## src/rtl/tablet_pkg.sv

```systemverilog
// Shared state encoding, BCD sizing and target validation for the tablet fill controller.
package tablet_pkg;

  localparam int BCD_W   = 4;
  localparam int BCD_MAX = 9;

  typedef enum logic [2:0] {
    ST_IDLE,
    ST_FILL,
    ST_CHANGE,
    ST_SETTLE,
    ST_DONE
  } state_t;

  // A usable target has two legal BCD digits and is not zero.
  function automatic logic bcd_valid(input logic [BCD_W-1:0] tens,
                                     input logic [BCD_W-1:0] ones);
    return (tens <= BCD_W'(BCD_MAX)) && (ones <= BCD_W'(BCD_MAX)) &&
           ({tens, ones} != '0);
  endfunction

endpackage

```

## src/rtl/bcd2_counter.sv

```systemverilog
// Two-digit BCD tablet counter; eq_target flags that the next increment lands on the target.
module bcd2_counter
  import tablet_pkg::*;
(
  input  logic             i_clk,
  input  logic             i_rst_n,
  input  logic             i_clr,
  input  logic             i_inc,
  input  logic [BCD_W-1:0] i_tgt_tens,
  input  logic [BCD_W-1:0] i_tgt_ones,
  output logic [BCD_W-1:0] o_tens,
  output logic [BCD_W-1:0] o_ones,
  output logic             o_eq_target
);

  logic [BCD_W-1:0] r_tens;
  logic [BCD_W-1:0] r_ones;
  logic [BCD_W-1:0] w_next_tens;
  logic [BCD_W-1:0] w_next_ones;

  always_comb begin
    w_next_tens = r_tens;
    w_next_ones = r_ones + BCD_W'(1);
    if (r_ones == BCD_W'(BCD_MAX)) begin
      w_next_ones = '0;
      w_next_tens = r_tens + BCD_W'(1);
    end
  end

  // Compared against the incremented value so the FSM can leave FILL on the same edge.
  assign o_eq_target = ({w_next_tens, w_next_ones} == {i_tgt_tens, i_tgt_ones});

  always_ff @(posedge i_clk or negedge i_rst_n) begin
    if (!i_rst_n) begin
      r_tens <= '0;
      r_ones <= '0;
    end else if (i_clr) begin
      r_tens <= '0;
      r_ones <= '0;
    end else if (i_inc) begin
      r_tens <= w_next_tens;
      r_ones <= w_next_ones;
    end
  end

  assign o_tens = r_tens;
  assign o_ones = r_ones;

endmodule

```

## src/rtl/tablet_fill_ctrl.sv

```systemverilog
// Per-bottle tablet fill controller: counts drops, gates tablets, strobes bottle change.
// Define TABLET_DEBOUNCE_EN to debounce the synchronised tablet sensor.
module tablet_fill_ctrl
  import tablet_pkg::*;
#(
  parameter int CHANGE_CYCLES   = 4,
  parameter int SETTLE_CYCLES   = 16,
  parameter int DEBOUNCE_CYCLES = 8
) (
  input  logic             i_clk,
  input  logic             i_reset_n,
  input  logic             i_start,
  input  logic             i_stop,
  input  logic             i_tablet,
  input  logic [BCD_W-1:0] i_target_tens,
  input  logic [BCD_W-1:0] i_target_ones,
  input  logic             i_pre_over,
  output logic [BCD_W-1:0] o_tab_tens,
  output logic [BCD_W-1:0] o_tab_ones,
  output logic             o_gate_open,
  output logic             o_change,
  output logic             o_busy,
  output logic             o_done,
  output logic             o_spill
);

  // One interval-counter width covers the change, settle and debounce timers.
  localparam int LONG_CS = (CHANGE_CYCLES > SETTLE_CYCLES) ? CHANGE_CYCLES : SETTLE_CYCLES;
  localparam int LONGEST = (LONG_CS > DEBOUNCE_CYCLES) ? LONG_CS : DEBOUNCE_CYCLES;
  localparam int TW      = $clog2(LONGEST + 1);

  state_t           r_state;
  state_t           w_next_state;
  logic [TW-1:0]    r_timer;
  logic [1:0]       r_tab_sync;
  logic [1:0]       r_pre_sync;
  logic             r_tab_prev;
  logic             w_tab_level;
  logic             w_tab_pulse;
  logic [BCD_W-1:0] r_tgt_tens;
  logic [BCD_W-1:0] r_tgt_ones;
  logic             r_spill;
  logic             r_change;
  logic             r_gate;
  logic             w_start_ok;
  logic             w_accept;
  logic             w_cnt_clr;
  logic             w_cnt_inc;
  logic             w_eq_target;
  logic             w_spill_set;

  always_ff @(posedge i_clk or negedge i_reset_n) begin
    if (!i_reset_n) begin
      r_tab_sync <= '0;
      r_pre_sync <= '0;
    end else begin
      r_tab_sync <= {r_tab_sync[0], i_tablet};
      r_pre_sync <= {r_pre_sync[0], i_pre_over};
    end
  end

`ifdef TABLET_DEBOUNCE_EN
  logic          r_deb_level;
  logic [TW-1:0] r_deb_cnt;

  always_ff @(posedge i_clk or negedge i_reset_n) begin
    if (!i_reset_n) begin
      r_deb_level <= 1'b0;
      r_deb_cnt   <= '0;
    end else if (r_tab_sync[1] != r_deb_level) begin
      if (r_deb_cnt == TW'(DEBOUNCE_CYCLES - 1)) begin
        r_deb_level <= r_tab_sync[1];
        r_deb_cnt   <= '0;
      end else begin
        r_deb_cnt <= r_deb_cnt + TW'(1);
      end
    end else begin
      r_deb_cnt <= '0;
    end
  end

  assign w_tab_level = r_deb_level;
`else
  assign w_tab_level = r_tab_sync[1];
`endif

  always_ff @(posedge i_clk or negedge i_reset_n) begin
    if (!i_reset_n) r_tab_prev <= 1'b0;
    else            r_tab_prev <= w_tab_level;
  end

  assign w_tab_pulse = w_tab_level & ~r_tab_prev;
  assign w_start_ok  = i_start && bcd_valid(i_target_tens, i_target_ones);
  assign w_spill_set = w_tab_pulse && ((r_state == ST_CHANGE) || (r_state == ST_SETTLE));

  bcd2_counter u_counter (
    .i_clk       (i_clk),
    .i_rst_n     (i_reset_n),
    .i_clr       (w_cnt_clr),
    .i_inc       (w_cnt_inc),
    .i_tgt_tens  (r_tgt_tens),
    .i_tgt_ones  (r_tgt_ones),
    .o_tens      (o_tab_tens),
    .o_ones      (o_tab_ones),
    .o_eq_target (w_eq_target)
  );

  always_comb begin
    w_next_state = r_state;
    w_cnt_clr    = 1'b0;
    w_cnt_inc    = 1'b0;
    w_accept     = 1'b0;
    case (r_state)
      ST_IDLE, ST_DONE: begin
        if (w_start_ok) begin
          w_next_state = ST_FILL;
          w_cnt_clr    = 1'b1;
          w_accept     = 1'b1;
        end
      end
      ST_FILL: begin
        if (w_tab_pulse) begin
          w_cnt_inc = 1'b1;
          if (w_eq_target) w_next_state = ST_CHANGE;
        end
      end
      ST_CHANGE: begin
        if (r_timer == TW'(CHANGE_CYCLES - 1)) w_next_state = ST_SETTLE;
      end
      ST_SETTLE: begin
        if (r_timer == TW'(SETTLE_CYCLES - 1)) begin
          if (r_pre_sync[1]) begin
            w_next_state = ST_DONE;
          end else begin
            w_next_state = ST_FILL;
            w_cnt_clr    = 1'b1;
          end
        end
      end
      default: w_next_state = ST_IDLE;
    endcase
    // Stop overrides everything, including a simultaneous start, and freezes the count.
    if (i_stop) begin
      w_next_state = ST_IDLE;
      w_cnt_clr    = 1'b0;
      w_cnt_inc    = 1'b0;
      w_accept     = 1'b0;
    end
  end

  always_ff @(posedge i_clk or negedge i_reset_n) begin
    if (!i_reset_n) begin
      r_state    <= ST_IDLE;
      r_timer    <= '0;
      r_tgt_tens <= '0;
      r_tgt_ones <= '0;
      r_spill    <= 1'b0;
      r_change   <= 1'b0;
      r_gate     <= 1'b0;
    end else begin
      r_state <= w_next_state;
      if ((w_next_state != r_state) || !((r_state == ST_CHANGE) || (r_state == ST_SETTLE)))
        r_timer <= '0;
      else
        r_timer <= r_timer + TW'(1);
      if (w_accept) begin
        r_tgt_tens <= i_target_tens;
        r_tgt_ones <= i_target_ones;
      end
      if (w_accept)         r_spill <= 1'b0;
      else if (w_spill_set) r_spill <= 1'b1;
      r_change <= (w_next_state == ST_CHANGE);
      r_gate   <= (w_next_state == ST_FILL);
    end
  end

  assign o_gate_open = r_gate;
  assign o_change    = r_change;
  assign o_spill     = r_spill;
  assign o_busy      = (r_state == ST_FILL) || (r_state == ST_CHANGE) || (r_state == ST_SETTLE);
  assign o_done      = (r_state == ST_DONE);

endmodule

```

## config.mk

```make
export PLATFORM = asap7
export DESIGN_NAME = tablet_fill_ctrl
export DESIGN_NICKNAME = d
export VERILOG_FILES = /design/src/rtl/tablet_pkg.sv /design/src/rtl/bcd2_counter.sv /design/src/rtl/tablet_fill_ctrl.sv
export SDC_FILE = /design/constraint.sdc
export NUM_CORES = 1
export LEC_CHECK = 0
export BUFFER_PORTS_ARGS = -buffer_cell BUFx2_ASAP7_75t_R
export CAP_MARGIN = 20
export CORE_ASPECT_RATIO = 1.4
export CORE_MARGIN = 1.2
export CORE_UTILIZATION = 46
export CORNER = BC
export DETAILED_ROUTE_END_ITERATION = 7
export GPL_TIMING_DRIVEN = 1
export PLACE_DENSITY = 0.71
export SYNTH_ARGS = -nofsm -noshare
export SYNTH_HDL_FRONTEND = slang
export SYNTH_SLANG_ARGS = --single-unit
```

## constraint.sdc

```tcl
# times in ps, capacitances in fF
create_clock -name i_clk -period 220 [get_ports i_clk]
set_input_delay 0 -clock i_clk [delete_from_list [all_inputs] [get_ports i_clk]]
set_output_delay 0 -clock i_clk [all_outputs]
set_load 1 [all_outputs]
```

### After elaboration in Yosys (flattened, before gate mapping)

Index checks and enable logic that the tools add are counted.

* multipliers: 0
* $lt $le $gt $ge: 2
* equal/unequal tests: 11
* mux-type cells: 27
* reduce and logical (&&, ||, !) cells: 14
* div/mod/pow operators: 0
* bitwise logic cells: 2
* shifts and indexed selects: 0
* add/subtract/negate cells: 3

Operators by type and width (count)
* 2-to-1 mux 4 bit: 6
* 2-to-1 mux 3 bit: 7
* one-hot mux 3 bit (4 select lines): 1
* 2-to-1 mux 1 bit: 11
* == test 3 x 2 -> 1 bit (second input constant): 3
* adder 4 x 1 -> 4 bit (second input constant): 2
* == test 8 bit: 1
* less-or-equal comparator 4 bit (second input constant): 2
* nonzero test 8 bit: 1
* == test 3 x 1 -> 1 bit (second input constant): 2
* adder 5 x 1 -> 5 bit (second input constant): 1
* == test 5 x 2 -> 1 bit (second input constant): 1
* == test 5 x 4 -> 1 bit (second input constant): 1
* 2-to-1 mux 5 bit: 1
* == test 4 bit (second input constant): 1
* logical AND 1 bit: 4
* logical OR 1 bit: 4
* nonzero test 2 bit: 2
* == test 3 bit (second input constant): 1
* logical NOT 3 bit: 1
* inequality test 3 bit: 1
* one-hot mux 1 bit (2 select lines): 1
* OR reduction 2 bit: 1
* AND 1 bit: 1
* other kinds (2): 2

* bits in registers: 32
* memory bits (writable): 0
* bits of input ports: 14
* memories: 0
* word-level logic and storage cells: 71
* bits in read-only memories: 0
* output and inout port bits: 13
* bits in latches: 0

### Logic depth before layout (Yosys ltp)

Gate-level depths: netlist of run 1.

* word-level depth: 10
* gate-level depth with buffers: 8
* mapped depth without buffers: 6

### By module

A second synthesis of run 1 with hierarchy kept.

* cell total of the unflattened synthesis: 208
* area, all modules: 28.110 um^2

Modules (own cells, without submodules)
* tablet_fill_ctrl: area each 17.292 um^2, sequential area each 9.098 um^2, cells an instance 120, times used 1
* bcd2_counter: area each 10.818 um^2, sequential area each 3.033 um^2, cells an instance 88, times used 1

### Worst setup path before layout of run 1

Ideal clock, no wire load.

* kind: register to register
* from: register u_counter.r_tens[0], in the netlist u_counter.o_tens[0]
* to: register r_change, in the netlist o_change
* library setup time: 15.5 ps
* arrival: 204.1 ps
* setup slack: 0.5 ps
* path buffers: 0
* stages on the path, launching flop included: 7
* data required time: 204.5 ps
* path through: DFFASRHQNx1 > OR2x2 > OR4x1 > OR4x1 > AO31x2 > OR5x1 > AOI22x1

* longest elaborated chain between the ends: 8

RTL lines
* start: declaration: line bcd2_counter.sv:16 `logic [BCD_W-1:0] r_tens;`
* start signal: assignment: line bcd2_counter.sv:41 `r_tens <= w_next_tens;`
* adder 4 x 1 -> 4 bit: line bcd2_counter.sv:26 `w_next_tens = r_tens + BCD_W'(1);`
* 2-to-1 mux 4 bit (*): line bcd2_counter.sv:24 `if (r_ones == BCD_W'(BCD_MAX)) begin`
* == test 8 bit (*): line bcd2_counter.sv:31 `assign o_eq_target = ({w_next_tens, w_next_ones} == {i_tgt_tens, i_tgt_ones});`
* 2-to-1 mux 3 bit (*): line tablet_fill_ctrl.sv:124 `if (w_eq_target) w_next_state = ST_CHANGE;`
* 2-to-1 mux 3 bit (*): line tablet_fill_ctrl.sv:122 `if (w_tab_pulse) begin`
* one-hot mux 3 bit (4 select lines) (*): line tablet_fill_ctrl.sv:113 `case (r_state)`
* 2-to-1 mux 3 bit (*): line tablet_fill_ctrl.sv:143 `if (i_stop) begin`
* == test 3 x 2 -> 1 bit (*): line tablet_fill_ctrl.sv:172 `r_change <= (w_next_state == ST_CHANGE);`
* end signal: assignment: line tablet_fill_ctrl.sv:172
* end: declaration: line tablet_fill_ctrl.sv:43 `logic r_change;`

Mark *: on every way between the ends. The rest lies on a longest branch, timed or not.
A chain may end at the register's enable or synchronous reset.

### Worst setup path in the final report of run 1

* from: register u_counter.r_ones[1], in the netlist u_counter.o_ones[1]
* to: register r_gate, in the netlist o_gate_open

* longest elaborated chain between the ends: 8
* elaborated cells on any way between the ends: 10
* classes of those cells: 1 x add/sub; 3 x eq/ne; 6 x mux

RTL lines
* start: declaration: line bcd2_counter.sv:17 `logic [BCD_W-1:0] r_ones;`
* start signal: assignment: line bcd2_counter.sv:42 `r_ones <= w_next_ones;`
* adder 4 x 1 -> 4 bit or == test 4 bit (tied branches): line bcd2_counter.sv:23, bcd2_counter.sv:24
* 2-to-1 mux 4 bit: line bcd2_counter.sv:24
* == test 8 bit (*): line bcd2_counter.sv:31
* 2-to-1 mux 3 bit (*): line tablet_fill_ctrl.sv:124
* 2-to-1 mux 3 bit (*): line tablet_fill_ctrl.sv:122
* one-hot mux 3 bit (4 select lines) (*): line tablet_fill_ctrl.sv:113
* 2-to-1 mux 3 bit (*): line tablet_fill_ctrl.sv:143
* == test 3 x 1 -> 1 bit (*): line tablet_fill_ctrl.sv:173 `r_gate <= (w_next_state == ST_FILL);`
* end signal: assignment: line tablet_fill_ctrl.sv:173
* end: declaration: line tablet_fill_ctrl.sv:44 `logic r_gate;`

Marks and branches as above.

==> results of run 1 <==
per-layer routing:
layer,wire length [µm],up-vias,track usage [%],share of wire (%)
M1,-,834,-,-
M2,193,1168,13.01,37
M3,278,62,14.48,53
M4,32,17,2.581,6.2
M5,15,0,2.163,2.9
M6,0,0,0,0
M7,0,-,0,0
final cells by class:
| class | count | area (µm²) |
|---|---|---|
| Tie cell | 32 | 1.400 |
| Inverter | 24 | 1.108 |
| Multi-Input combinational cell | 129 | 13.72 |
| Clock buffer | 5 | 0.3645 |
| Fill cell | 324 | 20.67 |
| Timing Repair Buffer | 79 | 6.153 |
| Tap cell | 66 | 1.925 |
| Sequential cell | 32 | 12.13 |
| Clock inverter | 3 | 0.2624 |
layout by cell type, fill, tap and decap left out:
cell type / count
AND2x2_ASAP7_75t_R: 16
AO221x1_ASAP7_75t_R: 1
AOI21x1_ASAP7_75t_R: 2
NOR3x1_ASAP7_75t_R: 2
OAI21x1_ASAP7_75t_R: 5
AND4x2_ASAP7_75t_R: 1
INVx5_ASAP7_75t_R: 1
OR5x1_ASAP7_75t_R: 3
OR4x1_ASAP7_75t_R: 7
AO21x1_ASAP7_75t_R: 8
INVx1_ASAP7_75t_R: 20
AND4x1_ASAP7_75t_R: 1
OR2x2_ASAP7_75t_R: 3
BUFx6f_ASAP7_75t_R: 3
BUFx3_ASAP7_75t_R: 12
BUFx2_ASAP7_75t_R: 69
AO31x2_ASAP7_75t_R: 2
OR3x1_ASAP7_75t_R: 6
INVx3_ASAP7_75t_R: 1
INVx2_ASAP7_75t_R: 4
XOR2x2_ASAP7_75t_R: 2
NOR2x1_ASAP7_75t_R: 8
AND3x1_ASAP7_75t_R: 10
XNOR2x2_ASAP7_75t_R: 12
NAND2x1_ASAP7_75t_R: 17
DFFASRHQNx1_ASAP7_75t_R: 32
AOI22x1_ASAP7_75t_R: 1
AND3x2_ASAP7_75t_R: 2
OA211x2_ASAP7_75t_R: 5
TIEHIx1_ASAP7_75t_R: 32
INVx4_ASAP7_75t_R: 1
AND5x1_ASAP7_75t_R: 1
OA21x2_ASAP7_75t_R: 13
AO32x1_ASAP7_75t_R: 1
kinds of logic (layout without fill, tap and decap cells):
family                 count (synthesis)  after routing
other                                  1             32
AND/OR/NAND/NOR                       77             77
buffers and inverters                 31            111
XOR/XNOR                              14             14
flip-flops                            32             32
AO/OA/AOI/OAI                         38             38
tightest hold or removal path: cells and delay by family:
| kind | cells | cell delay, ps |
|---|---|---|
| buffers and inverters | 4 | 71 |
state kept, by name, summed over array words and instances, names as in the netlist:
register          flops
o_change              1
o_gate_open           1
o_spill               1
r_pre_sync            2
r_state               3
r_tab_prev            1
r_tab_sync            2
r_tgt_ones            4
r_tgt_tens            4
r_timer               5
u_counter.o_ones      4
u_counter.o_tens      4
power breakdown:
group,switching (µW),internal (µW),leakage [µW]
Combinational,94.7,127,0.0161
Sequential,17.9,184,0.00350
Clock,87.1,40.2,0.000413
Total,200,352,0.0201
per-stage QoR:
step	hold slack (ps)	std cells	utilization (%)
after global routing	2.284	370	64.19
after floorplan	-16.90	224	-
after CTS	3.349	369	63.94
after global placement	1.035	321	57.65
final	1.963	370	64.19
after detailed placement	1.119	321	57.65
repair_timing:
action,in CTS,in global routing
endpoints found under the setup margin,2,2
setup buffers,2,1
pin swaps,0,2
hold buffers,38,0
hold endpoints to repair,47,0
worst max-delay path by stage:
stage / from / end / slack (ps)
after floorplan: u_counter.o_tens[0]$_DFFE_PN0P_ / o_change$_DFF_PN0_ / 0.5
after global placement: u_counter.o_ones[3]$_DFFE_PN0P_ / o_gate_open$_DFF_PN0_ / 5
after detailed placement: u_counter.o_ones[3]$_DFFE_PN0P_ / o_gate_open$_DFF_PN0_ / 4
after CTS: u_counter.o_ones[0]$_DFFE_PN0P_ / o_change$_DFF_PN0_ / 0.4
after global routing: r_timer[0]$_DFF_PN0_ / o_change$_DFF_PN0_ / 0.004
final: u_counter.o_ones[1]$_DFFE_PN0P_ / o_gate_open$_DFF_PN0_ / 3
==> results.json, run 1 <==
{
  "dp_worst_setup_slack_ps": 3.608,
  "timing.critical_path.arrival_ps": 243,
  "power.density_cell_area_nw_per_um2": 14880,
  "max-cap-violations": 0,
  "cp_cell_sequence": "BUFx6f, OR4x1, OA211x2, XOR2x2, OR5x1, AND4x2",
  "design.final.nets": 317,
  "cts-htree-levels": 2,
  "worst_clock_skew_ps": 3.461,
  "grt_start_max_net_pins": 33,
  "slew_violations": 0,
  "dpl_cell_area_um2": 33.29,
  "first_iter_violations": 14,
  "route.detailed.drc": 0,
  "worst_setup_path_end_kind": "flop",
  "synthesized_area_fraction_occupied_by_ao_oa_aoi_and_oai_cells_pct": 15.53,
  "grt_first_pass_wirelength_um": 888,
  "crit_path_top_delay_cell": "DFFASRHQNx1_ASAP7_75t_R",
  "numCtsBuffers": 5,
  "flip_flop_and_latch_count_after_synthesis": 32,
  "grt_pass1_vias": 1982,
  "hpwlAfterDp_um": 385.2,
  "max-slew-margin-rel_pct": 61.46,
  "routed_length_per_instance_um": 1.405,
  "core-area_um2": 57.74,
  "ctsLongestPathBuffers": 2,
  "critical_path.top_delay_family": "simple AND/OR/NAND/NOR gates",
  "cp_num_cells": 6,
  "synth.top_cell.area_share_pct": 43.81,
  "start_kind": "flop",
  "timing.critical_path.required_ps": 246,
  "grt.total_usage_pct": 6.649,
  "launching_point_of_the_worst_reg2reg_path": "u_counter.o_ones[1]$_DFFE_PN0P_",
  "boundaryPins": 27,
  "largest_family_of_logic_cells_by_synthesized_area": "simple AND/OR/NAND/NOR gates",
  "postSynth.asyncResetShare_pct": 100.0,
  "layout-drive-gt1-share_pct": 48.36,
  "finalInstanceArea_um2": 37.06,
  "tightest_pin_transition_ps": 123.3,
  "rr_endpoint": "o_gate_open$_DFF_PN0_",
  "placement_rows": 33,
  "synth_simple_gate_area_share_pct": 25.91,
  "yosys-top-cells-count": "32 x DFFASRHQNx1_ASAP7_75t_R, 20 x INVx1_ASAP7_75t_R, 17 x NAND2x1_ASAP7_75t_R, 16 x AND2x2_ASAP7_75t_R, 13 x OA21x2_ASAP7_75t_R",
  "grt_setup_unrepaired": "no",
  "leakagePower_uw": 0.02006,
  "synth_most_common_cell": "DFFASRHQNx1_ASAP7_75t_R",
  "cts_tree": "done",
  "yosysTopAreaCell": "DFFASRHQNx1_ASAP7_75t_R",
  "postRouteAntennaNets": 0,
  "synth_ff_type": "DFFASRHQNx1_ASAP7_75t_R",
  "worst_slack_ps": 3.288,
  "netlist_area_um2": 27.69,
  "cts_resized": 0,
  "path_clk_slew_ps": 25,
  "io_buffer_count": 26,
  "vdd_drop_max_mv": 3.371,
  "worstSetupPathType": "flop to flop",
  "totalNegativeSetupSlack_ps": 0,
  "synth_xor_xnor_area_share_pct": 8.110,
  "synth-seq-area-share_pct": 43.81,
  "postRouteWirelength_um": 520,
  "postSynthCellCount": 193,
  "cts_root_buf": "BUFx2_ASAP7_75t_R",
  "cp.buffers_inverters": 1,
  "worst_skew_pair.late_latency_ps": 39,
  "setup_viol": 0,
  "clock_sink_count": 32,
  "area.growth.synth_to_final_pct": 33.86,
  "overall_power_uw": 551.5,
  "yosys_warnings": 1,
  "fmaxAchievable_mhz": 4614,
  "min_path_type": "input port to asynchronous set/reset pin",
  "detailroute.via_count": 2081,
  "final_critical_path_share_of_the_clock_period_pct": 98.51,
  "synth.top_cells.by_area": "DFFASRHQNx1_ASAP7_75t_R 44%, XNOR2x2_ASAP7_75t_R 7.0%, NAND2x1_ASAP7_75t_R 5.4%, AND2x2_ASAP7_75t_R 5.1%, OA21x2_ASAP7_75t_R 4.8%",
  "rr_worst_depth": 6,
  "yosysUniqueCellTypes": 31,
  "cpPeakStageDelay_ps": 54,
  "finalHoldViolations": 0,
  "run_status": "finished clean",
  "post_synth.cell_area_avg_um2": 0.1435,
  "critical_path.max_fanout": 7,
  "finalCriticalPeriod_ps": 216.7,
  "gp_weighted_congestion": 0.5124,
  "design.die.area_um2": 103.7,
  "num_antenna_cells": 0,
  "detail_route.first_pass.iterations": 4,
  "die_w_um": 8.956,
  "regToRegSetupSlack_ps": 3,
  "avgViaCountPerCell": 5.624,
  "global_route.overflow_total": 0,
  "adder_and_majority_gate_portion_of_the_synthesized_area_pct": 0,
  "die_height_um": 11.58,
  "initial_core_util_pct": 47.95
}
Note: power is estimated with default switching activity, not from simulation.
==> run 2, diff against run 1 <==
CORE_UTILIZATION = 40   (was 46)
PLACE_DENSITY = 0.64   (was 0.71)
==> run 2 against run 1 <==
Net effect: combinational power down 5%; cell count grew 0.27%; hold slack lost 0.22 ps; first-iteration DRC count rose by 100%; critical path type unchanged; total power rose by 1.7%; design area is essentially flat; count of clock-buffer cells in the layout increased by 2; clock skew decreased by 0.52 ps.
==> results.json, run 2 (synthesis gave the netlist of run 1 again) <==
{
  "die_w_um": 9.431,
  "path_clk_slew_ps": 23,
  "min_path_type": "input port to flop",
  "fmaxAchievable_mhz": 4643,
  "route.detailed.drc": 0,
  "hold_path.startpoint": "i_target_tens[3]",
  "vdd_drop_max_mv": 3.539,
  "grt.total_usage_pct": 5.912,
  "regToRegSetupSlack_ps": 5,
  "detailroute.via_count": 2044,
  "timing.critical_path.required_ps": 245,
  "initial_core_util_pct": 42.06,
  "die_height_um": 12.24,
  "postRouteWirelength_um": 521,
  "finalCriticalPeriod_ps": 215.4,
  "worst_clock_skew_ps": 2.944,
  "cpMostUsedCell": "AND2x2_ASAP7_75t_R",
  "grt_first_pass_wirelength_um": 874,
  "critical_path.top_delay_family": "simple AND/OR/NAND/NOR gates",
  "boundaryPins": 27,
  "worst_setup_path_end_kind": "flop",
  "cts-htree-levels": 2,
  "crit_path_top_delay_cell": "DFFASRHQNx1_ASAP7_75t_R",
  "leakagePower_uw": 0.01998,
  "gp_weighted_congestion": 0.5134,
  "grt_setup_unrepaired": "yes",
  "avgViaCountPerCell": 5.509,
  "io_buffer_count": 26,
  "cp_num_cells": 7,
  "max-cap-violations": 0,
  "flip_flop_count_of_the_largest_register_after_layout": 5,
  "layout_common_cells": "65 x BUFx2_ASAP7_75t_R, 32 x DFFASRHQNx1_ASAP7_75t_R, 32 x TIEHIx1_ASAP7_75t_R",
  "global_route.overflow_total": 0,
  "postRouteAntennaNets": 0,
  "design.final.nets": 314,
  "ctsLongestPathBuffers": 2,
  "dpl_cell_area_um2": 33.34,
  "tightest_pin_transition_ps": 104.8,
  "routed-wl-m3_um": 278,
  "hpwlAfterDp_um": 386.3,
  "run_status": "finished clean",
  "fillers": 388,
  "start_kind": "flop",
  "cp_cell_sequence": "BUFx3, AND2x2, AND2x2, XNOR2x2, OR3x1, OR5x1, AOI22x1",
  "placement_rows": 35,
  "cpPeakStageDelay_ps": 48,
  "cp.buffers_inverters": 1,
  "whs_path_depth": 4,
  "hold_path_end": "r_tgt_tens[3]$_DFFE_PN0P_",
  "cts_tree": "done",
  "num_antenna_cells": 0,
  "detail_route.first_pass.iterations": 2,
  "final_critical_path_share_of_the_clock_period_pct": 97.89,
  "launching_point_of_the_worst_reg2reg_path": "u_counter.o_ones[2]$_DFFE_PN0P_",
  "rr_worst_depth": 7,
  "finalHoldViolations": 0,
  "dr_wl_m4_um": 27,
  "regMostFlops": "r_timer",
  "cts_root_buf": "BUFx2_ASAP7_75t_R",
  "worst_skew_pair.late_latency_ps": 38,
  "setup_viol": 0,
  "layout.cells.most_common": "BUFx2_ASAP7_75t_R",
  "worstSetupPathType": "flop to flop",
  "routed_length_per_instance_um": 1.404,
  "wl_m2_um": 193,
  "power.density_cell_area_nw_per_um2": 15140,
  "slew_violations": 0,
  "timing.critical_path.arrival_ps": 240,
  "layout-drive-gt1-share_pct": 47.84,
  "fin_worst_hold_slack_ps": 1.742,
  "grt_start_max_net_pins": 33,
  "finalInstanceArea_um2": 37.05,
  "area.growth.synth_to_final_pct": 33.81,
  "numCtsBuffers": 5,
  "first_iter_violations": 28,
  "clock_sink_count": 32,
  "grt_pass1_vias": 1993,
  "core-area_um2": 65.83,
  "critical_path.max_fanout": 7,
  "rr_endpoint": "o_change$_DFF_PN0_",
  "design.die.area_um2": 115.5,
  "max-slew-margin-rel_pct": 67.26
}
run 2: cell count changes in the layout (fill, tap and decap cells not counted):
cell | before | now
BUFx12_ASAP7_75t_R | 0 | 1
BUFx2_ASAP7_75t_R | 69 | 65
BUFx3_ASAP7_75t_R | 12 | 15
BUFx6f_ASAP7_75t_R | 3 | 2
INVx4_ASAP7_75t_R | 1 | 0
INVx5_ASAP7_75t_R | 1 | 0
run 2: per-layer routing:
metal	vias to the layer above	track usage (%)	share of wire [%]
M4	22	1.816	5.2
M6	0	0	0
M3	72	13.03	53
M1	828	-	-
M5	0	2.385	4.2
M7	-	0	0
M2	1122	11.32	37
run 2: what timing repair did:
action                                  4_1_cts  5_1_grt
hold buffers                                 32        1
setup buffers                                 2        3
endpoints found under the hold margin        47        1
endpoints found under the setup margin        1        2
gates resized for setup                       0        0
run 2: final cells by class:
class	instances	area (µm²)	share of cell area [%]
multi-input combinational	129	13.72	37.03
sequential	32	12.13	32.74
timing repair buffer	76	5.905	15.94
tap	70	2.041	5.510
tie	32	1.400	3.778
inverter	24	1.108	2.991
clock buffer	7	0.6707	1.810
clock inverter	1	0.07290	0.1968
run 2: metrics by stage:
stage | setup TNS (ps) | util, % | instances | total power (µW) | setup slack [ps]
final | 0 | 56.28 | 371 | 560.8 | 4.632
after global routing | -1.098 | 56.28 | 371 | 580.6 | -1.098
after CTS | 0 | 55.68 | 367 | 554.2 | 0.1208
after detailed placement | 0 | 50.65 | 325 | 391.8 | 3.636
after global placement | 0 | 50.65 | 325 | 391.3 | 5.503
after floorplan | 0 | - | 224 | 360.4 | 0.4657
run 2: worst reg2reg max path: stages, from the launching register on:
cell and delay [ps]:
DFFASRHQNx1_ASAP7_75t_R 48, BUFx3_ASAP7_75t_R 22, AND2x2_ASAP7_75t_R 22, AND2x2_ASAP7_75t_R 17
XNOR2x2_ASAP7_75t_R 24, OR3x1_ASAP7_75t_R 23, OR5x1_ASAP7_75t_R 34, AOI22x1_ASAP7_75t_R 13
run 2: worst max-delay path by stage:
stage / start / end / slack (ps)
floorplan: u_counter.o_tens[0]$_DFFE_PN0P_ / o_change$_DFF_PN0_ / 0.5
global route: u_counter.o_ones[2]$_DFFE_PN0P_ / o_change$_DFF_PN0_ / -1
CTS: u_counter.o_ones[0]$_DFFE_PN0P_ / o_change$_DFF_PN0_ / 0.1
global placement: u_counter.o_ones[3]$_DFFE_PN0P_ / o_change$_DFF_PN0_ / 6
detailed placement: u_counter.o_ones[3]$_DFFE_PN0P_ / o_change$_DFF_PN0_ / 4
finish: u_counter.o_ones[2]$_DFFE_PN0P_ / o_change$_DFF_PN0_ / 5
run 2: where the power goes:
| group | internal [µW] | switching [µW] | leakage [µW] |
|---|---|---|---|
| clock network | 69.4 | 77.6 | 0.000538 |
| registers | 184 | 17.6 | 0.00350 |
| logic | 120 | 91.4 | 0.0159 |
==> run 3, diff against run 2 <==
PLACE_DENSITY = 0.72   (was 0.64)
==> run 3 against run 2 <==
Net effect: setup slack lost 2.4 ps; critical path type unchanged; cell count shrank 1.1%; combinational power is essentially flat; sequential share of layout area grew 0.26 points; wire length shrank 1.2%; clock power is essentially flat; design area shrank 0.79%; count of clock-buffer cells in the layout is the same; sequential power is essentially flat; sequential cell count is the same.
==> results.json, run 3 (synthesis gave the netlist of run 1 again) <==
{
  "run_status": "finished clean",
  "worst_setup_path_end_kind": "flop",
  "flip_flop_count_of_the_largest_register_after_layout": 5,
  "start_kind": "flop",
  "cts_resized": 0,
  "finalInstanceArea_um2": 36.76,
  "timing.critical_path.arrival_ps": 242,
  "regToRegSetupSlack_ps": 2,
  "path_clk_slew_ps": 22,
  "die_height_um": 12.24,
  "area.growth.synth_to_final_pct": 32.76,
  "hold_path_end": "r_tgt_ones[3]$_DFFE_PN0P_",
  "totalNegativeSetupSlack_ps": 0,
  "rr_endpoint": "o_gate_open$_DFF_PN0_",
  "timing.critical_path.required_ps": 244,
  "design.final.nets": 310,
  "regMostFlops": "r_timer",
  "routed-wl-m3_um": 270,
  "dr_wl_m4_um": 36,
  "final_critical_path_share_of_the_clock_period_pct": 98.98,
  "power.density_cell_area_nw_per_um2": 15250,
  "worst_clock_skew_ps": 3.477,
  "postRouteAntennaNets": 0,
  "worst_skew_pair.late_latency_ps": 38,
  "top_signal_layer_used": "M5",
  "setup_viol": 0,
  "layout_common_cells": "63 x BUFx2_ASAP7_75t_R, 32 x DFFASRHQNx1_ASAP7_75t_R, 32 x TIEHIx1_ASAP7_75t_R",
  "core-area_um2": 65.83,
  "postRouteWirelength_um": 515,
  "finalCriticalPeriod_ps": 217.8,
  "critical_path.max_fanout": 7,
  "max-slew-margin-rel_pct": 67.56,
  "finalHoldViolations": 0,
  "min_path_type": "input port to flop",
  "overall_power_uw": 560.4,
  "final_util_pct": 55.84,
  "cts_root_buf": "BUFx2_ASAP7_75t_R",
  "leakagePower_uw": 0.01960,
  "vdd_drop_max_mv": 3.622,
  "launching_point_of_the_worst_reg2reg_path": "u_counter.o_ones[1]$_DFFE_PN0P_",
  "num_antenna_cells": 0,
  "worstSetupPathType": "flop to flop",
  "route.detailed.drc": 0,
  "fmaxAchievable_mhz": 4592,
  "initial_core_util_pct": 42.06,
  "whs_path_depth": 4,
  "wl_m2_um": 190,
  "numCtsBuffers": 5,
  "cts-htree-levels": 2,
  "gp_weighted_congestion": 0.5061,
  "hpwlAfterDp_um": 394.1,
  "hold_path.startpoint": "i_target_ones[3]",
  "grt_first_pass_wirelength_um": 867,
  "grt.total_usage_pct": 5.801,
  "grt_setup_unrepaired": "yes",
  "grt_pass1_vias": 1928,
  "first_iter_violations": 26,
  "rr_worst_depth": 6,
  "design.die.area_um2": 115.5,
  "io_buffer_count": 26,
  "detail_route.first_pass.iterations": 4,
  "routed_length_per_instance_um": 1.403,
  "placement_rows": 35,
  "grt_start_max_net_pins": 33,
  "max-cap-violations": 0,
  "dpl_cell_area_um2": 33.26,
  "layout.cells.most_common": "BUFx2_ASAP7_75t_R",
  "layout-drive-gt1-share_pct": 47.14,
  "multiInputGateArea_um2": 13.72,
  "detailroute.via_count": 2024,
  "clock_sink_count": 32,
  "regArea_um2": 12.13,
  "global_route.overflow_total": 0,
  "die_w_um": 9.431,
  "avgViaCountPerCell": 5.515,
  "cts_tree": "done",
  "fillers": 345,
  "tightest_pin_transition_ps": 103.8,
  "ctsLongestPathBuffers": 2,
  "boundaryPins": 27,
  "slew_violations": 0
}
run 3: changes by cell type in the layout (fill, tap and decap cells not counted):
cell	change
BUFx12_ASAP7_75t_R	-1
BUFx2_ASAP7_75t_R	-2
BUFx3_ASAP7_75t_R	-3
BUFx8_ASAP7_75t_R	+2
run 3: layer usage:
layer  vias to the layer above  global-route usage, %
M4                          17                  1.959
M1                         820                      -
M6                           0                      0
M7                           -                      0
M3                          92                  12.48
M5                           0                  1.988
M2                        1095                  11.65
run 3: final cells by class:
class / instances / share of cell area, %
clock inverters: 1 / 0.1983
flip-flops and latches: 32 / 33.00
multi-input cells: 129 / 37.33
well taps: 70 / 5.553
clock buffers: 7 / 1.944
tie cells: 32 / 3.808
inverters: 24 / 3.015
repair buffers: 72 / 15.15
run 3: worst max-delay path by stage:
stage                                          from                    end  slack [ps]  cells past startpoint
floorplan           u_counter.o_tens[0]$_DFFE_PN0P_     o_change$_DFF_PN0_         0.5                      6
global placement    u_counter.o_ones[3]$_DFFE_PN0P_     o_change$_DFF_PN0_           9                      5
detailed placement  u_counter.o_ones[0]$_DFFE_PN0P_     o_change$_DFF_PN0_           6                      5
CTS                 u_counter.o_ones[0]$_DFFE_PN0P_     o_change$_DFF_PN0_           1                      5
global route        u_counter.o_ones[2]$_DFFE_PN0P_     o_change$_DFF_PN0_          -1                      7
finish              u_counter.o_ones[1]$_DFFE_PN0P_  o_gate_open$_DFF_PN0_           2                      6
run 3: power breakdown:
part           internal, µW  switching, µW
clock network          73.6           75.1
logic                   118           92.5
registers               184           17.1
total                   376            185
run 3: timing repair:
| item | CTS | global route |
|---|---|---|
| hold buffers | 31 | 1 |
| setup buffers | 0 | 3 |
| hold endpoints to repair | 47 | 2 |
| endpoints found under the setup margin | 0 | 4 |
run 3: critical path, stage by stage (launching register included):
cell and delay, ps:
DFFASRHQNx1_ASAP7_75t_R 50, BUFx3_ASAP7_75t_R 23, OR4x1_ASAP7_75t_R 26, OA211x2_ASAP7_75t_R 30
XOR2x2_ASAP7_75t_R 27, OR5x1_ASAP7_75t_R 21, AND4x2_ASAP7_75t_R 27
run 3: through the flow:
step                cells  hold slack, ps  setup WS [ps]
global placement      324           1.140          8.928
global route          367          0.8274         -1.033
floorplan             224          -16.90         0.4657
detailed placement    324           1.317          6.237
finish                367           2.125          2.245
CTS                   363          0.8588          1.230
